===== config.mk =====
export PLATFORM = asap7
export DESIGN_NAME = pcap_rx_arb
export DESIGN_NICKNAME = d
export VERILOG_FILES = /design/src/rtl/pcap_rx_arb.sv
export SDC_FILE = /design/constraint.sdc
export NUM_CORES = 1
export LEC_CHECK = 0
export ABC_AREA = 1
export BUFFER_PORTS_ARGS = -buffer_cell BUFx2_ASAP7_75t_R
export CAP_MARGIN = 0
export CORE_UTILIZATION = 35
export CORNER = TC
export CTS_BUF_LIST = BUFx4_ASAP7_75t_R BUFx8_ASAP7_75t_R
export DETAILED_ROUTE_END_ITERATION = 16
export PLACE_DENSITY = 0.76
export SYNTH_ARGS = -nofsm -noshare
export SYNTH_HDL_FRONTEND = slang
export SYNTH_SLANG_ARGS = --single-unit

===== constraint.sdc =====
# times in ps, capacitances in fF
create_clock -name clk -period 360 [get_ports clk]
set_clock_uncertainty 10 [all_clocks]
set_input_delay 18 -clock clk [delete_from_list [all_inputs] [get_ports clk]]
set_output_delay 18 -clock clk [all_outputs]
set_load 1 [all_outputs]

===== src/rtl/pcap_rx_arb.sv =====
// Two-channel packet-capture record arbiter: merges {meta, data} FIFO pairs into
// sop/eop framed records. Optional length header word enabled by PCAP_ARB_LEN_HDR_EN.
module pcap_rx_arb #(
  parameter logic [15:0] MAX_LEN = 16'd9600
) (
  input  logic        clk,
  input  logic        rst_n,
  input  logic        active_i,
  input  logic [79:0] ch0_meta_dout_i,
  input  logic        ch0_meta_empty_i,
  output logic        ch0_meta_rd_en_o,
  input  logic [63:0] ch0_data_dout_i,
  input  logic        ch0_data_empty_i,
  output logic        ch0_data_rd_en_o,
  input  logic [79:0] ch1_meta_dout_i,
  input  logic        ch1_meta_empty_i,
  output logic        ch1_meta_rd_en_o,
  input  logic [63:0] ch1_data_dout_i,
  input  logic        ch1_data_empty_i,
  output logic        ch1_data_rd_en_o,
  output logic [63:0] out_dat_o,
  output logic        out_vld_o,
  output logic        out_sop_o,
  output logic        out_eop_o,
  output logic        out_chn_o,
  input  logic        out_rdy_i,
  output logic [31:0] rec_cnt_o,
  output logic        err_o
);

  typedef enum logic [2:0] {
    IDLE,
    ARB,
    HDR_TS,
`ifdef PCAP_ARB_LEN_HDR_EN
    HDR_LEN,
`endif
    DATA,
    ERR
  } state_t;

  state_t      state_q, state_d;
  logic        grant_q, grant_d;
  logic        last_grant_q, last_grant_d;
  logic [13:0] rem_q, rem_d;
  logic [31:0] rec_cnt_q, rec_cnt_d;
  logic        err_q, err_d;
`ifdef PCAP_ARB_LEN_HDR_EN
  logic [15:0] len_q, len_d;
`endif

  logic        el0, el1, sel;
  logic [15:0] sel_len;
  logic [13:0] sel_words;
  logic [63:0] g_ts, g_data;
  logic        g_data_empty;
  logic        vld, sop, eop, hs, meta_pop, data_pop;
  logic [63:0] dat;

  always_ff @(posedge clk or negedge rst_n) begin
    if (!rst_n) begin
      state_q      <= IDLE;
      grant_q      <= 1'b0;
      last_grant_q <= 1'b1;
      rem_q        <= '0;
      rec_cnt_q    <= '0;
      err_q        <= 1'b0;
`ifdef PCAP_ARB_LEN_HDR_EN
      len_q        <= '0;
`endif
    end else begin
      state_q      <= state_d;
      grant_q      <= grant_d;
      last_grant_q <= last_grant_d;
      rem_q        <= rem_d;
      rec_cnt_q    <= rec_cnt_d;
      err_q        <= err_d;
`ifdef PCAP_ARB_LEN_HDR_EN
      len_q        <= len_d;
`endif
    end
  end

  // On a tie the channel that did not win last time is granted.
  always_comb begin
    el0          = ~ch0_meta_empty_i & active_i;
    el1          = ~ch1_meta_empty_i & active_i;
    sel          = (el0 & el1) ? ~last_grant_q : el1;
    sel_len      = sel ? ch1_meta_dout_i[79:64] : ch0_meta_dout_i[79:64];
    sel_words    = 14'(({1'b0, sel_len} + 17'd7) >> 3);
    g_ts         = grant_q ? ch1_meta_dout_i[63:0] : ch0_meta_dout_i[63:0];
    g_data       = grant_q ? ch1_data_dout_i : ch0_data_dout_i;
    g_data_empty = grant_q ? ch1_data_empty_i : ch0_data_empty_i;
  end

  always_comb begin
    state_d      = state_q;
    grant_d      = grant_q;
    last_grant_d = last_grant_q;
    rem_d        = rem_q;
    rec_cnt_d    = rec_cnt_q;
    err_d        = err_q;
`ifdef PCAP_ARB_LEN_HDR_EN
    len_d        = len_q;
`endif
    vld          = 1'b0;
    sop          = 1'b0;
    eop          = 1'b0;
    dat          = '0;
    meta_pop     = 1'b0;
    data_pop     = 1'b0;
    hs           = 1'b0;
    unique case (state_q)
      IDLE: if (active_i) state_d = ARB;
      ARB: begin
        if (el0 | el1) begin
          if (sel_len == 16'd0 || sel_len > MAX_LEN) begin
            state_d = ERR;
            err_d   = 1'b1;
          end else begin
            state_d      = HDR_TS;
            grant_d      = sel;
            last_grant_d = sel;
            rem_d        = sel_words;
`ifdef PCAP_ARB_LEN_HDR_EN
            len_d        = sel_len;
`endif
          end
        end else if (!active_i) begin
          state_d = IDLE;
        end
      end
      HDR_TS: begin
        vld = 1'b1;
        sop = 1'b1;
        dat = g_ts;
        hs  = out_rdy_i;
        if (hs) begin
          meta_pop = 1'b1;
`ifdef PCAP_ARB_LEN_HDR_EN
          state_d  = HDR_LEN;
`else
          state_d  = DATA;
`endif
        end
      end
`ifdef PCAP_ARB_LEN_HDR_EN
      HDR_LEN: begin
        vld = 1'b1;
        dat = {47'b0, grant_q, len_q};
        hs  = out_rdy_i;
        if (hs) state_d = DATA;
      end
`endif
      DATA: begin
        vld = ~g_data_empty;
        dat = g_data;
        eop = (rem_q == 14'd1);
        hs  = vld & out_rdy_i;
        if (hs) begin
          data_pop = 1'b1;
          rem_d    = rem_q - 14'd1;
          if (eop) begin
            rec_cnt_d = rec_cnt_q + 32'd1;
            state_d   = ARB;
          end
        end
      end
      ERR: err_d = 1'b1;
      default: state_d = IDLE;
    endcase
  end

  assign out_vld_o        = vld;
  assign out_sop_o        = sop;
  assign out_eop_o        = eop;
  assign out_dat_o        = dat;
  assign out_chn_o        = vld & grant_q;
  assign ch0_meta_rd_en_o = meta_pop & ~grant_q;
  assign ch1_meta_rd_en_o = meta_pop & grant_q;
  assign ch0_data_rd_en_o = data_pop & ~grant_q;
  assign ch1_data_rd_en_o = data_pop & grant_q;
  assign rec_cnt_o        = rec_cnt_q;
  assign err_o            = err_q;

endmodule


==> metrics, run 1 <==
vias in the first global route=approximately 10000; failing checks=negative setup slack; Routed M4 length=430 µm; share of cells above drive strength 1=0.527; simple-gate area share of the yosys netlist=0.378; CORE AREA=300 µm²; Slew Limit Headroom=0.573; fmax=2530 MHz; num rows=64; area grow syn2layout=42.6%; Starting DRT DRC Count=roughly 260; Antenna diodes=0; detailed placement HPWL=2.87 mm; GPL Wtd Cong=0.633; DRC errors left=0; first-pass GRT wire length=5.27 mm; # IOs=401; Ys Warns=1; sequential share of the synthesized area=0.185; Mapped Area=106 µm²; leading cell type in the layout, fill and taps excluded=BUFx2; Fin. Hold Viols=0; Cell Pwr Density=2660 nW/µm²; Slew Limit Fails=0; crit path capture type=flop; average cell area after synthesis=~0.11 µm²; DRT M2 WL=approximately 1.2 mm; r2r setup slk=-35 ps; crit-path max FO=6; clk sinks=52; Hold WS=between 10 and 15 ps; via count of the routed design=10615; maximum VDD drop=between 1 and 1.5 mV; nets@finish=between 1500 and 2000; async set or reset register ratio after synthesis=1.00; crit-path max cell delay=71 ps; clock-pin slew on the worst setup and hold paths=31 ps; Synth cell types=34; Leak=149 nW; WP data arrival=431 ps; WL M3=1.76 mm; register bit total from synthesis=52; Final period util=1.10; die area=377 µm²; Final setup viols=34; Die H=between 15 and 20 µm; GRT Residual Overflow=0; outcome=finished, violations left; CP top delay family=simple AND/OR/NAND/NOR gates; post-synthesis adder-cell area fraction=0; Startpoint Class=flop; latest clock arrival within the worst-skew pair=61 ps; drt first pass iters=4; synthesized instance count=938; max cap viols=0; commonest non-fill, non-tap cells in the layout=BUFx2 (405), AO21x1 (148), AND2x2 (135), INVx1 (93), BUFx3 (80); most frequently used flop master after synthesis=DFFASRHQNx1; pin count of the biggest net entering global routing=132; min cycle time layout=395 ps; worst-margin pin slew=137 ps; WL final=3.60 mm; Initial Util=0.354; WL per Instance=2.29 µm; setup_tns=-541 ps; worst setup margin=-34.7 ps; Critical-path top delay cell=DFFASRHQNx1; RSZ-0062 raised after global routing=true; Total GRT Usage=0.107; CP Cell Sequence=NOR2x2 -> BUFx6f -> BUFx12f -> NOR3x2 -> NOR2x1 -> NAND2x1 -> NOR2x2 -> NAND2x1 -> INVx1 -> AOI21x1 -> NAND2x1 -> OAI21x1 -> BUFx3 -> AOI21x1 -> NOR2x2; Clock Path Buffers=2; Highest Signal Layer=M5; htree depth=2; XOR/XNOR Fraction of Synth Area=0.0513; compound-cell area share of the yosys netlist=0.297; Routed Antenna Nets=0; CP Class=flop to flop; Critical Path RT=396 ps; total CTS buffers=5; PortBufs=400; Die X=between 15 and 20 µm; post-placement cell area=about 140 µm²; worst min path class=input port to asynchronous set/reset pin; clock root cell=BUFx4; Vias/cell=6.75; final instance area=152 µm²; CTS tree=done; overall power=a little over 0.4 mW; CP Buf/Inv Count=4; largest family of logic cells by synthesized area=simple AND/OR/NAND/NOR gates
==> stage by stage <==
step	worst slack (ps)	instances	util
final	-34.7	1573	0.504
after CTS	-22.4	1560	0.492
after floorplan	-40.3	989	-
after global placement	-18.4	1537	0.481
after detailed placement	-22.2	1537	0.481
after global routing	-44.3	1573	0.504
==> power by group <==
part           internal [mW]  switching [mW]
registers              0.120         0.00184
clock network         0.0300          0.0610
logic                  0.100          0.0897
total                  0.250           0.153
==> flip-flops by register name, indices dropped and copies added, names as in the netlist <==
name          cells
state_q           3
err_o             1
rec_cnt_o        32
rem_q            14
last_grant_q      1
grant_q           1
==> synthesized netlist by cell type, types with 2 or more instances <==
master       count  share of area
NOR2x2          17          0.023
NAND3x1          8          0.012
AO21x1         148           0.12
BUFx2           50          0.034
INVx2            4         0.0022
XOR2x2          34          0.051
NOR3x1          31          0.047
OAI21x1         25          0.027
AND4x1           5         0.0048
DFFASRHQNx1     52           0.19
NAND2x1         46          0.038
AO22x1          64          0.079
NAND2x2          6         0.0082
AND5x1           3         0.0033
NOR2x1          80          0.066
OAI22x1          3         0.0041
AND3x1          26          0.021
AND2x2         142           0.12
BUFx6f           2         0.0027
OA21x2           8         0.0077
INVx1           95          0.039
BUFx3            5         0.0041
OR4x1           10         0.0096
NOR3x2           7          0.019
BUFx4f           2         0.0022
AOI21x1         50          0.055
OR3x1            8         0.0066
==> layer usage <==
layer | track usage | up-vias
M1 | - | 4092
M2 | 0.223 | 5454
M3 | 0.220 | 845
M4 | 0.0377 | 224
M5 | 0.0415 | 0
M6 | 0 | 0
M7 | 0 | -
==> final timing paths <==
check	from	end	cells past startpoint
worst max-delay path	last_grant_q	rem_q[8]	15
worst min-delay path	rst_n	last_grant_q	5
worst max register to register	last_grant_q	rem_q[8]	15
worst min register to register	rec_cnt_o[1]	rec_cnt_o[1]	1
max in group asynchronous	rst_n	rec_cnt_o[4]	5
min in group clk	ch0_meta_empty_i	state_q[2]	5
==> final cells by class <==
class / instances / area (µm²)
clock buffer: 5 / 0.510
fill: 1528 / 149
tie: 52 / 2.27
tap: 128 / 3.73
multi-input combinational: 725 / 79.3
inverter: 100 / 4.52
timing repair buffer: 508 / 41.2
clock inverter: 3 / 0.277
sequential: 52 / 19.7
==> worst register-to-register path, delay by kind of cell (launching register included) <==
family                 cells  stage delay (ps)
AO/OA/AOI/OAI              3               57
buffers and inverters      4               98
flip-flops                 1               71
AND/OR/NAND/NOR            8              144
==> repair_timing <==
action / CTS / global route
gates cloned: 1 / 3
pin swaps: 13 / 34
setup buffers: 8 / 11
gates resized for setup: 17 / 31
hold buffers: 6 / 0
setup endpoints to repair: 57 / 68
endpoints found under the hold margin: 29 / 0
==> kinds of logic (layout without fill, tap and decap cells) <==
family | after synthesis | in the layout
AOI/OAI and AO/OA | 300 | 300
buffers and inverters | 160 | 616
xor gates and xnor gates | 34 | 34
and+or+nand+nor | 391 | 391
DFF | 52 | 52
other | 1 | 52
(Power assumes the default switching activity.)
==> run 2: changes to the inputs <==
==> constraint.sdc (replaced) <==
# times in ps, capacitances in fF
create_clock -name clk -period 360 [get_ports clk]
set_clock_uncertainty 10 [all_clocks]
set_input_delay 54 -clock clk [delete_from_list [all_inputs] [get_ports clk]]
set_output_delay 54 -clock clk [all_outputs]
set_load 1 [all_outputs]
==> run 2 against run 1 <==
Effect of this change: the run ends with negative hold slack, negative setup slack unresolved; wire length grew 11%; count of clock-buffer cells in the layout did not move; register-to-register slack better by 8 ps; cell count up 3.6%; global-route usage grew 0.31 points; via count grew 7.8%; hold slack lost 12 ps; fmax grew 0.97%; worst setup slack improved by 3.8 ps; clock power shrank 0.5%; critical path type is now flop to primary output; critical endpoint is now out_dat_o[43]; largest cell class unchanged.
==> metrics, run 2 (same netlist as run 1, synthesis figures left out) <==
outcome=finished, violations left; failing checks=negative hold slack, negative setup slack; detailed placement HPWL=2.89 mm (+0.85%); commonest non-fill, non-tap cells in the layout=BUFx2 (335), BUFx3 (156), AO21x1 (148), AND2x2 (97), INVx1 (92); CTS Hold Bufs=0 (-6); clock root cell=BUFx4; Logic pwr share=0.472 (about the same); crit path capture type=primary output; Routed Antenna Nets=0 (unchanged); first-pass GRT wire length=5.39 mm (+2.3%); Slew Limit Fails=0 (unchanged); Leak=193 nW (+30%); Critical-path top delay cell=DFFASRHQNx1; latest clock arrival within the worst-skew pair=62 ps (about the same); min cycle time layout=391 ps (-3.81 ps); fmax=2560 MHz (+0.97%); total CTS buffers=5 (unchanged); worst-margin pin slew=146 ps (+9.31 ps); WL M3=1.88 mm (+6.9%); nets@finish=1796 (+3.2%); Antenna diodes=0 (unchanged); P_int=0.249 mW (-0.54%); Die H=19.4 µm (unchanged); Startpoint Class=flop; GPL Wtd Cong=0.642 (+1.3%); Starting DRT DRC Count=195 (-25%); overall power=0.402 mW (-0.15%); GRT Residual Overflow=0 (unchanged); pin count of the biggest net entering global routing=69 (-48%); Clock Path Buffers=2 (unchanged); final instance area=166 µm² (+9.4%); max cap viols=0 (unchanged); CORE AREA=300 µm² (unchanged); Slew Limit Headroom=0.544 (-0.0291); CTS tree=done; Critical Path RT=296 ps (-100 ps); leading cell type in the layout, fill and taps excluded=BUFx2; Net Switching=0.153 mW (+0.44%); clock power share=0.225 (about the same); DRT M2 WL=1.24 mm (+5.4%); num rows=64 (unchanged); CP Buf/Inv Count=4 (unchanged); WL per Instance=2.45 µm (+7.4%); Hold WS=-1.49 ps (-12.4 ps); Die X=19.4 µm (unchanged); # IOs=401 (unchanged); vias in the first global route=10063 (+2.4%); CP Class=flop to primary output; crit-path max cell delay=93 ps (+22 ps); Final period util=1.09 (-0.0106); share of cells above drive strength 1=0.551 (+0.0236); htree depth=2 (unchanged); Routed M4 length=565 µm (+31%); PortBufs=400 (unchanged); Initial Util=0.354 (unchanged); worst setup margin=-30.9 ps (+3.81 ps); Total GRT Usage=0.110 (+0.00314); crit-path max FO=6 (unchanged); WL final=4.00 mm (+11%); RSZ-0062 raised after global routing=true; WP data arrival=327 ps (-104 ps); clock-pin slew on the worst setup and hold paths=34 ps (+3 ps); fillers=1399 (-8.4%); max reg flops=32 (unchanged); worst min path class=input port to asynchronous set/reset pin; switch share=0.381 (+0.00226); CP Cell Sequence=BUFx3 -> BUFx6f -> BUFx12f -> AND2x2 -> AO21x1 -> AO22x1 -> BUFx3; Top cell by count, worst path=BUFx3; die area=377 µm² (unchanged); r2r setup slk=-27 ps (+8 ps); area grow syn2layout=55.9%; Fin. Hold Viols=2 (+2); Cell Pwr Density=2430 nW/µm² (-8.7%); pre-CTS setup slack=-37.8 ps (-15.6 ps); via count of the routed design=11447 (+7.8%); utilization after layout=0.552 (+0.0472); maximum VDD drop=1.34 mV (-3.2%); Final setup viols=87 (+160%); CP top delay family=buffers and inverters; drt first pass iters=4 (unchanged); clk sinks=52 (unchanged); Vias/cell=7.03 (+4.1%); sequential share of power=0.303 (about the same); post-placement cell area=145 µm² (+0.38%); DRC errors left=0 (unchanged)
run 2: cell types whose count changed in the layout (fill, tap and decap cells not counted), moves of 7 or more:
cell / delta
BUFx6f: +17
BUFx2: -70
AND2x2: -38
BUFx3: +76
BUFx12f: +31
AND2x4: +38
AO22x2: +7
AO22x1: -7
run 2: worst reg2reg max path: cells and delay by family, from the launching register on:
kind / cells / stage delay (ps)
XOR/XNOR: 1 / 32
buffers and inverters: 3 / 81
flip-flops: 1 / 75
AND/OR/NAND/NOR: 7 / 140
AO/OA/AOI/OAI: 2 / 33
run 2: worst paths after layout:
kind / startpoint / end / cells past startpoint
hold reg to reg: rec_cnt_o[26] / rec_cnt_o[26] / 1
max in group asynchronous: rst_n / rem_q[7] / 2
setup / recovery: grant_q / out_dat_o[43] / 7
setup reg to reg: last_grant_q / rem_q[6] / 13
min in group clk: ch0_meta_empty_i / state_q[2] / 5
hold / removal: rst_n / rec_cnt_o[31] / 1
run 2: power by group through the flow:
stage | registers (mW) | clock network [mW] | logic [mW]
finish | 0.122 | 0.0905 | 0.190
global route | 0.122 | 0.0964 | 0.197
CTS | 0.122 | 0.0917 | 0.184
detailed placement | 0.126 | 0 | 0.176
global placement | 0.126 | 0 | 0.174
floorplan | 0.126 | 0 | 0.0910
run 2: per-stage QoR:
stage          setup TNS (ps)  instances
6_report                -1790       1629
4_1_cts                  -240       1570
2_1_floorplan            -553        989
3_5_place_dp             -525       1542
5_1_grt                 -2573       1629
3_3_place_gp             -442       1542
run 2: what timing repair did:
| action | CTS | global route |
|---|---|---|
| setup buffers | 15 | 29 |
| resized for setup | 48 | 234 |
| pin swaps | 8 | 84 |
| setup endpoints to repair | 84 | 79 |
| cloned | 5 | 31 |
run 2: per-layer routing:
metal,global-route usage,part of all wire,up-vias
M1,-,-,4207
M2,0.230,0.31,5878
M3,0.222,0.47,1086
M4,0.0403,0.14,274
M5,0.0464,0.078,2
M6,0,0,0
M7,0,0,-
run 2: cell type report:
class | instances | area (µm²) | share of cell area
Multi-Input combinational cell | 725 | 81.2 | 0.490
Timing Repair Buffer | 563 | 53.1 | 0.321
Sequential cell | 52 | 19.7 | 0.119
Inverter | 100 | 4.62 | 0.0279
Tap cell | 128 | 3.73 | 0.0225
Tie cell | 52 | 2.27 | 0.0137
Clock buffer | 5 | 0.510 | 0.00308
Clock inverter | 3 | 0.467 | 0.00281
Timing Repair inverter | 1 | 0.146 | 0.000880
==> run 3: changes to the inputs <==
--- a/config.mk
+++ b/config.mk
@@ -8,11 +8,14 @@
 export ABC_AREA = 1
 export BUFFER_PORTS_ARGS = -buffer_cell BUFx2_ASAP7_75t_R
 export CAP_MARGIN = 0
-export CORE_UTILIZATION = 35
+export CELL_PAD_IN_SITES_DETAIL_PLACEMENT = 2
+export CELL_PAD_IN_SITES_GLOBAL_PLACEMENT = 2
+export CORE_UTILIZATION = 25
 export CORNER = TC
 export CTS_BUF_LIST = BUFx4_ASAP7_75t_R BUFx8_ASAP7_75t_R
 export DETAILED_ROUTE_END_ITERATION = 16
-export PLACE_DENSITY = 0.76
+export PLACE_DENSITY = 0.89
+export SKIP_CTS_REPAIR_TIMING = 1
 export SYNTH_ARGS = -nofsm -noshare
 export SYNTH_HDL_FRONTEND = slang
 export SYNTH_SLANG_ARGS = --single-unit
==> run 3 against run 2 <==
Effect of this change: global-route usage is 1.6 points lower; core utilization is 16 points lower; fmax is 3.1% lower; worst setup slack worse by 13 ps; sequential share of layout area is 0.17 points higher; via count is 0.94% lower; largest cell class unchanged; clock power is 3.4% higher; the flow finishes with violations (negative setup slack); sequential cell count stayed put; cell count is 1.2% higher; register-to-register slack worse by 17 ps.
==> metrics, run 3 (same netlist as run 1, synthesis figures left out) <==
PortBufs=400 (unchanged); Leak=179 nW (-7.4%); pin count of the biggest net entering global routing=69 (unchanged); clock-pin slew on the worst setup and hold paths=31 ps (-2 ps); Clock Path Buffers=2 (unchanged); Worst path depth=13 (+6); vias in the first global route=10713 (+6.5%); Final setup viols=85 (-2.3%); WL final=4.83 mm (+21%); fillers=2666 (+91%); WL per Instance=2.93 µm (+19%); commonest non-fill, non-tap cells in the layout=BUFx2 (374), AO21x1 (148), BUFx3 (118), AND2x2 (107), INVx1 (91); # IOs=401 (unchanged); crit-path max cell delay=75 ps (-18 ps); CORE AREA=422 µm² (+41%); die area=512 µm² (+36%); GPL Wtd Cong=0.573 (-11%); clk sinks=52 (unchanged); share of cells above drive strength 1=0.548 (-0.00284); Cell Pwr Density=2520 nW/µm² (+4.0%); Finished Layout Cells=1648 (+1.2%); Total GRT Usage=0.0939 (-0.0164); Routed M4 length=461 µm (-18%); CP top delay family=simple AND/OR/NAND/NOR gates; Critical-path top delay cell=DFFASRHQNx1; max cap viols=0 (unchanged); placed instance count=1573 (+2.0%); overall power=0.412 mW (+2.5%); crit path capture type=flop; nets@finish=1791 (-0.28%); worst-margin pin slew=104 ps (-41.8 ps); WL M3=2.49 mm (+32%); Die X=22.6 µm (+16%); DRT M2 WL=1.67 mm (+35%); max reg flops=32 (unchanged); CP Class=flop to flop; maximum VDD drop=1.37 mV (+2.5%); via count of the routed design=11339 (-0.94%); CP Cell Sequence=NOR2x2 -> BUFx6f -> BUFx12f -> NOR3x2 -> NOR2x1 -> NOR3x1 -> AND2x2 -> NAND3x1 -> NAND2x1 -> OAI21x1 -> BUFx6f -> AOI21x1 -> NOR2x2; Vias/cell=6.88 (-2.1%); worst setup margin=-43.4 ps (-12.6 ps); drt first pass iters=3 (-1); fmax=2480 MHz (-3.1%); Slew Limit Fails=0 (unchanged); Fin. Hold Viols=0 (-2); total CTS buffers=5 (unchanged); num rows=76 (+19%); Initial Util=0.252 (-0.102); htree depth=2 (unchanged); Antenna diodes=0 (unchanged); CP Buf/Inv Count=3 (-1); WP data arrival=439 ps (+112 ps); Slew Limit Headroom=0.675 (+0.131); area grow syn2layout=53.7%; clock root cell=BUFx4; leading cell type in the layout, fill and taps excluded=BUFx2; GRT Residual Overflow=0 (unchanged); worst min path class=input port to asynchronous set/reset pin; min cycle time layout=403 ps (+12.6 ps); worst-case reg-to-reg path depth=13 (unchanged); RSZ-0062 raised after global routing=true; Hold WS=2.32 ps (+3.81 ps); setup_tns=-2196 ps (-406 ps); Routed Antenna Nets=0 (unchanged); Final period util=1.12 (+0.0349); CTS tree=done; utilization after layout=0.387 (-0.165); detailed placement HPWL=3.51 mm (+21%); Die H=22.6 µm (+16%); outcome=finished, violations left; crit-path max FO=9 (+3); latest clock arrival within the worst-skew pair=62 ps (about the same); DRC errors left=0 (unchanged); Startpoint Class=flop; failing checks=negative setup slack; Starting DRT DRC Count=117 (-40%); first-pass GRT wire length=6.07 mm (+13%); Critical Path RT=395 ps (+99 ps)
-- run 3: through the flow --
step / setup slack, ps / instance area (µm²)
detailed placement: -45.0 / 147
floorplan: -40.3 / 109
CTS: -47.6 / 147
global route: -54.3 / 163
global placement: -34.3 / 147
finish: -43.4 / 163
-- run 3: area by class of cell --
cell class              count  area, µm²  share of cell area
clock buffers               6      0.612             0.00375
inverters                 100       4.61              0.0282
clock inverters             2      0.379             0.00232
tie cells                  52       2.27              0.0139
flip-flops and latches     52       19.7               0.121
repair buffers            559       50.0               0.306
multi-input cells         725       81.4               0.498
well taps                 152       4.43              0.0271
-- run 3: routing by layer --
metal	vias to the layer above	track usage	part of all wire
M1	4193	-	-
M2	6309	0.191	0.34
M3	638	0.204	0.52
M4	199	0.0316	0.095
M5	0	0.0268	0.044
M6	0	0	0
M7	-	0	0
-- run 3: power by group --
part / switching (mW) / internal [mW]
registers: 0.00207 / 0.120
clock network: 0.0604 / 0.0331
logic: 0.0957 / 0.101
-- run 3: path summary, 6_finish.rpt --
| kind | start | to | slack, ps |
|---|---|---|---|
| max in group asynchronous | rst_n | rec_cnt_o[1] | 245 |
| hold / removal | rst_n | rec_cnt_o[18] | 2 |
| hold reg to reg | rec_cnt_o[26] | rec_cnt_o[26] | 51 |
| setup / recovery | last_grant_q | rem_q[6] | -43 |
| setup reg to reg | last_grant_q | rem_q[6] | -43 |
| min in group clk | ch0_meta_empty_i | state_q[2] | 46 |
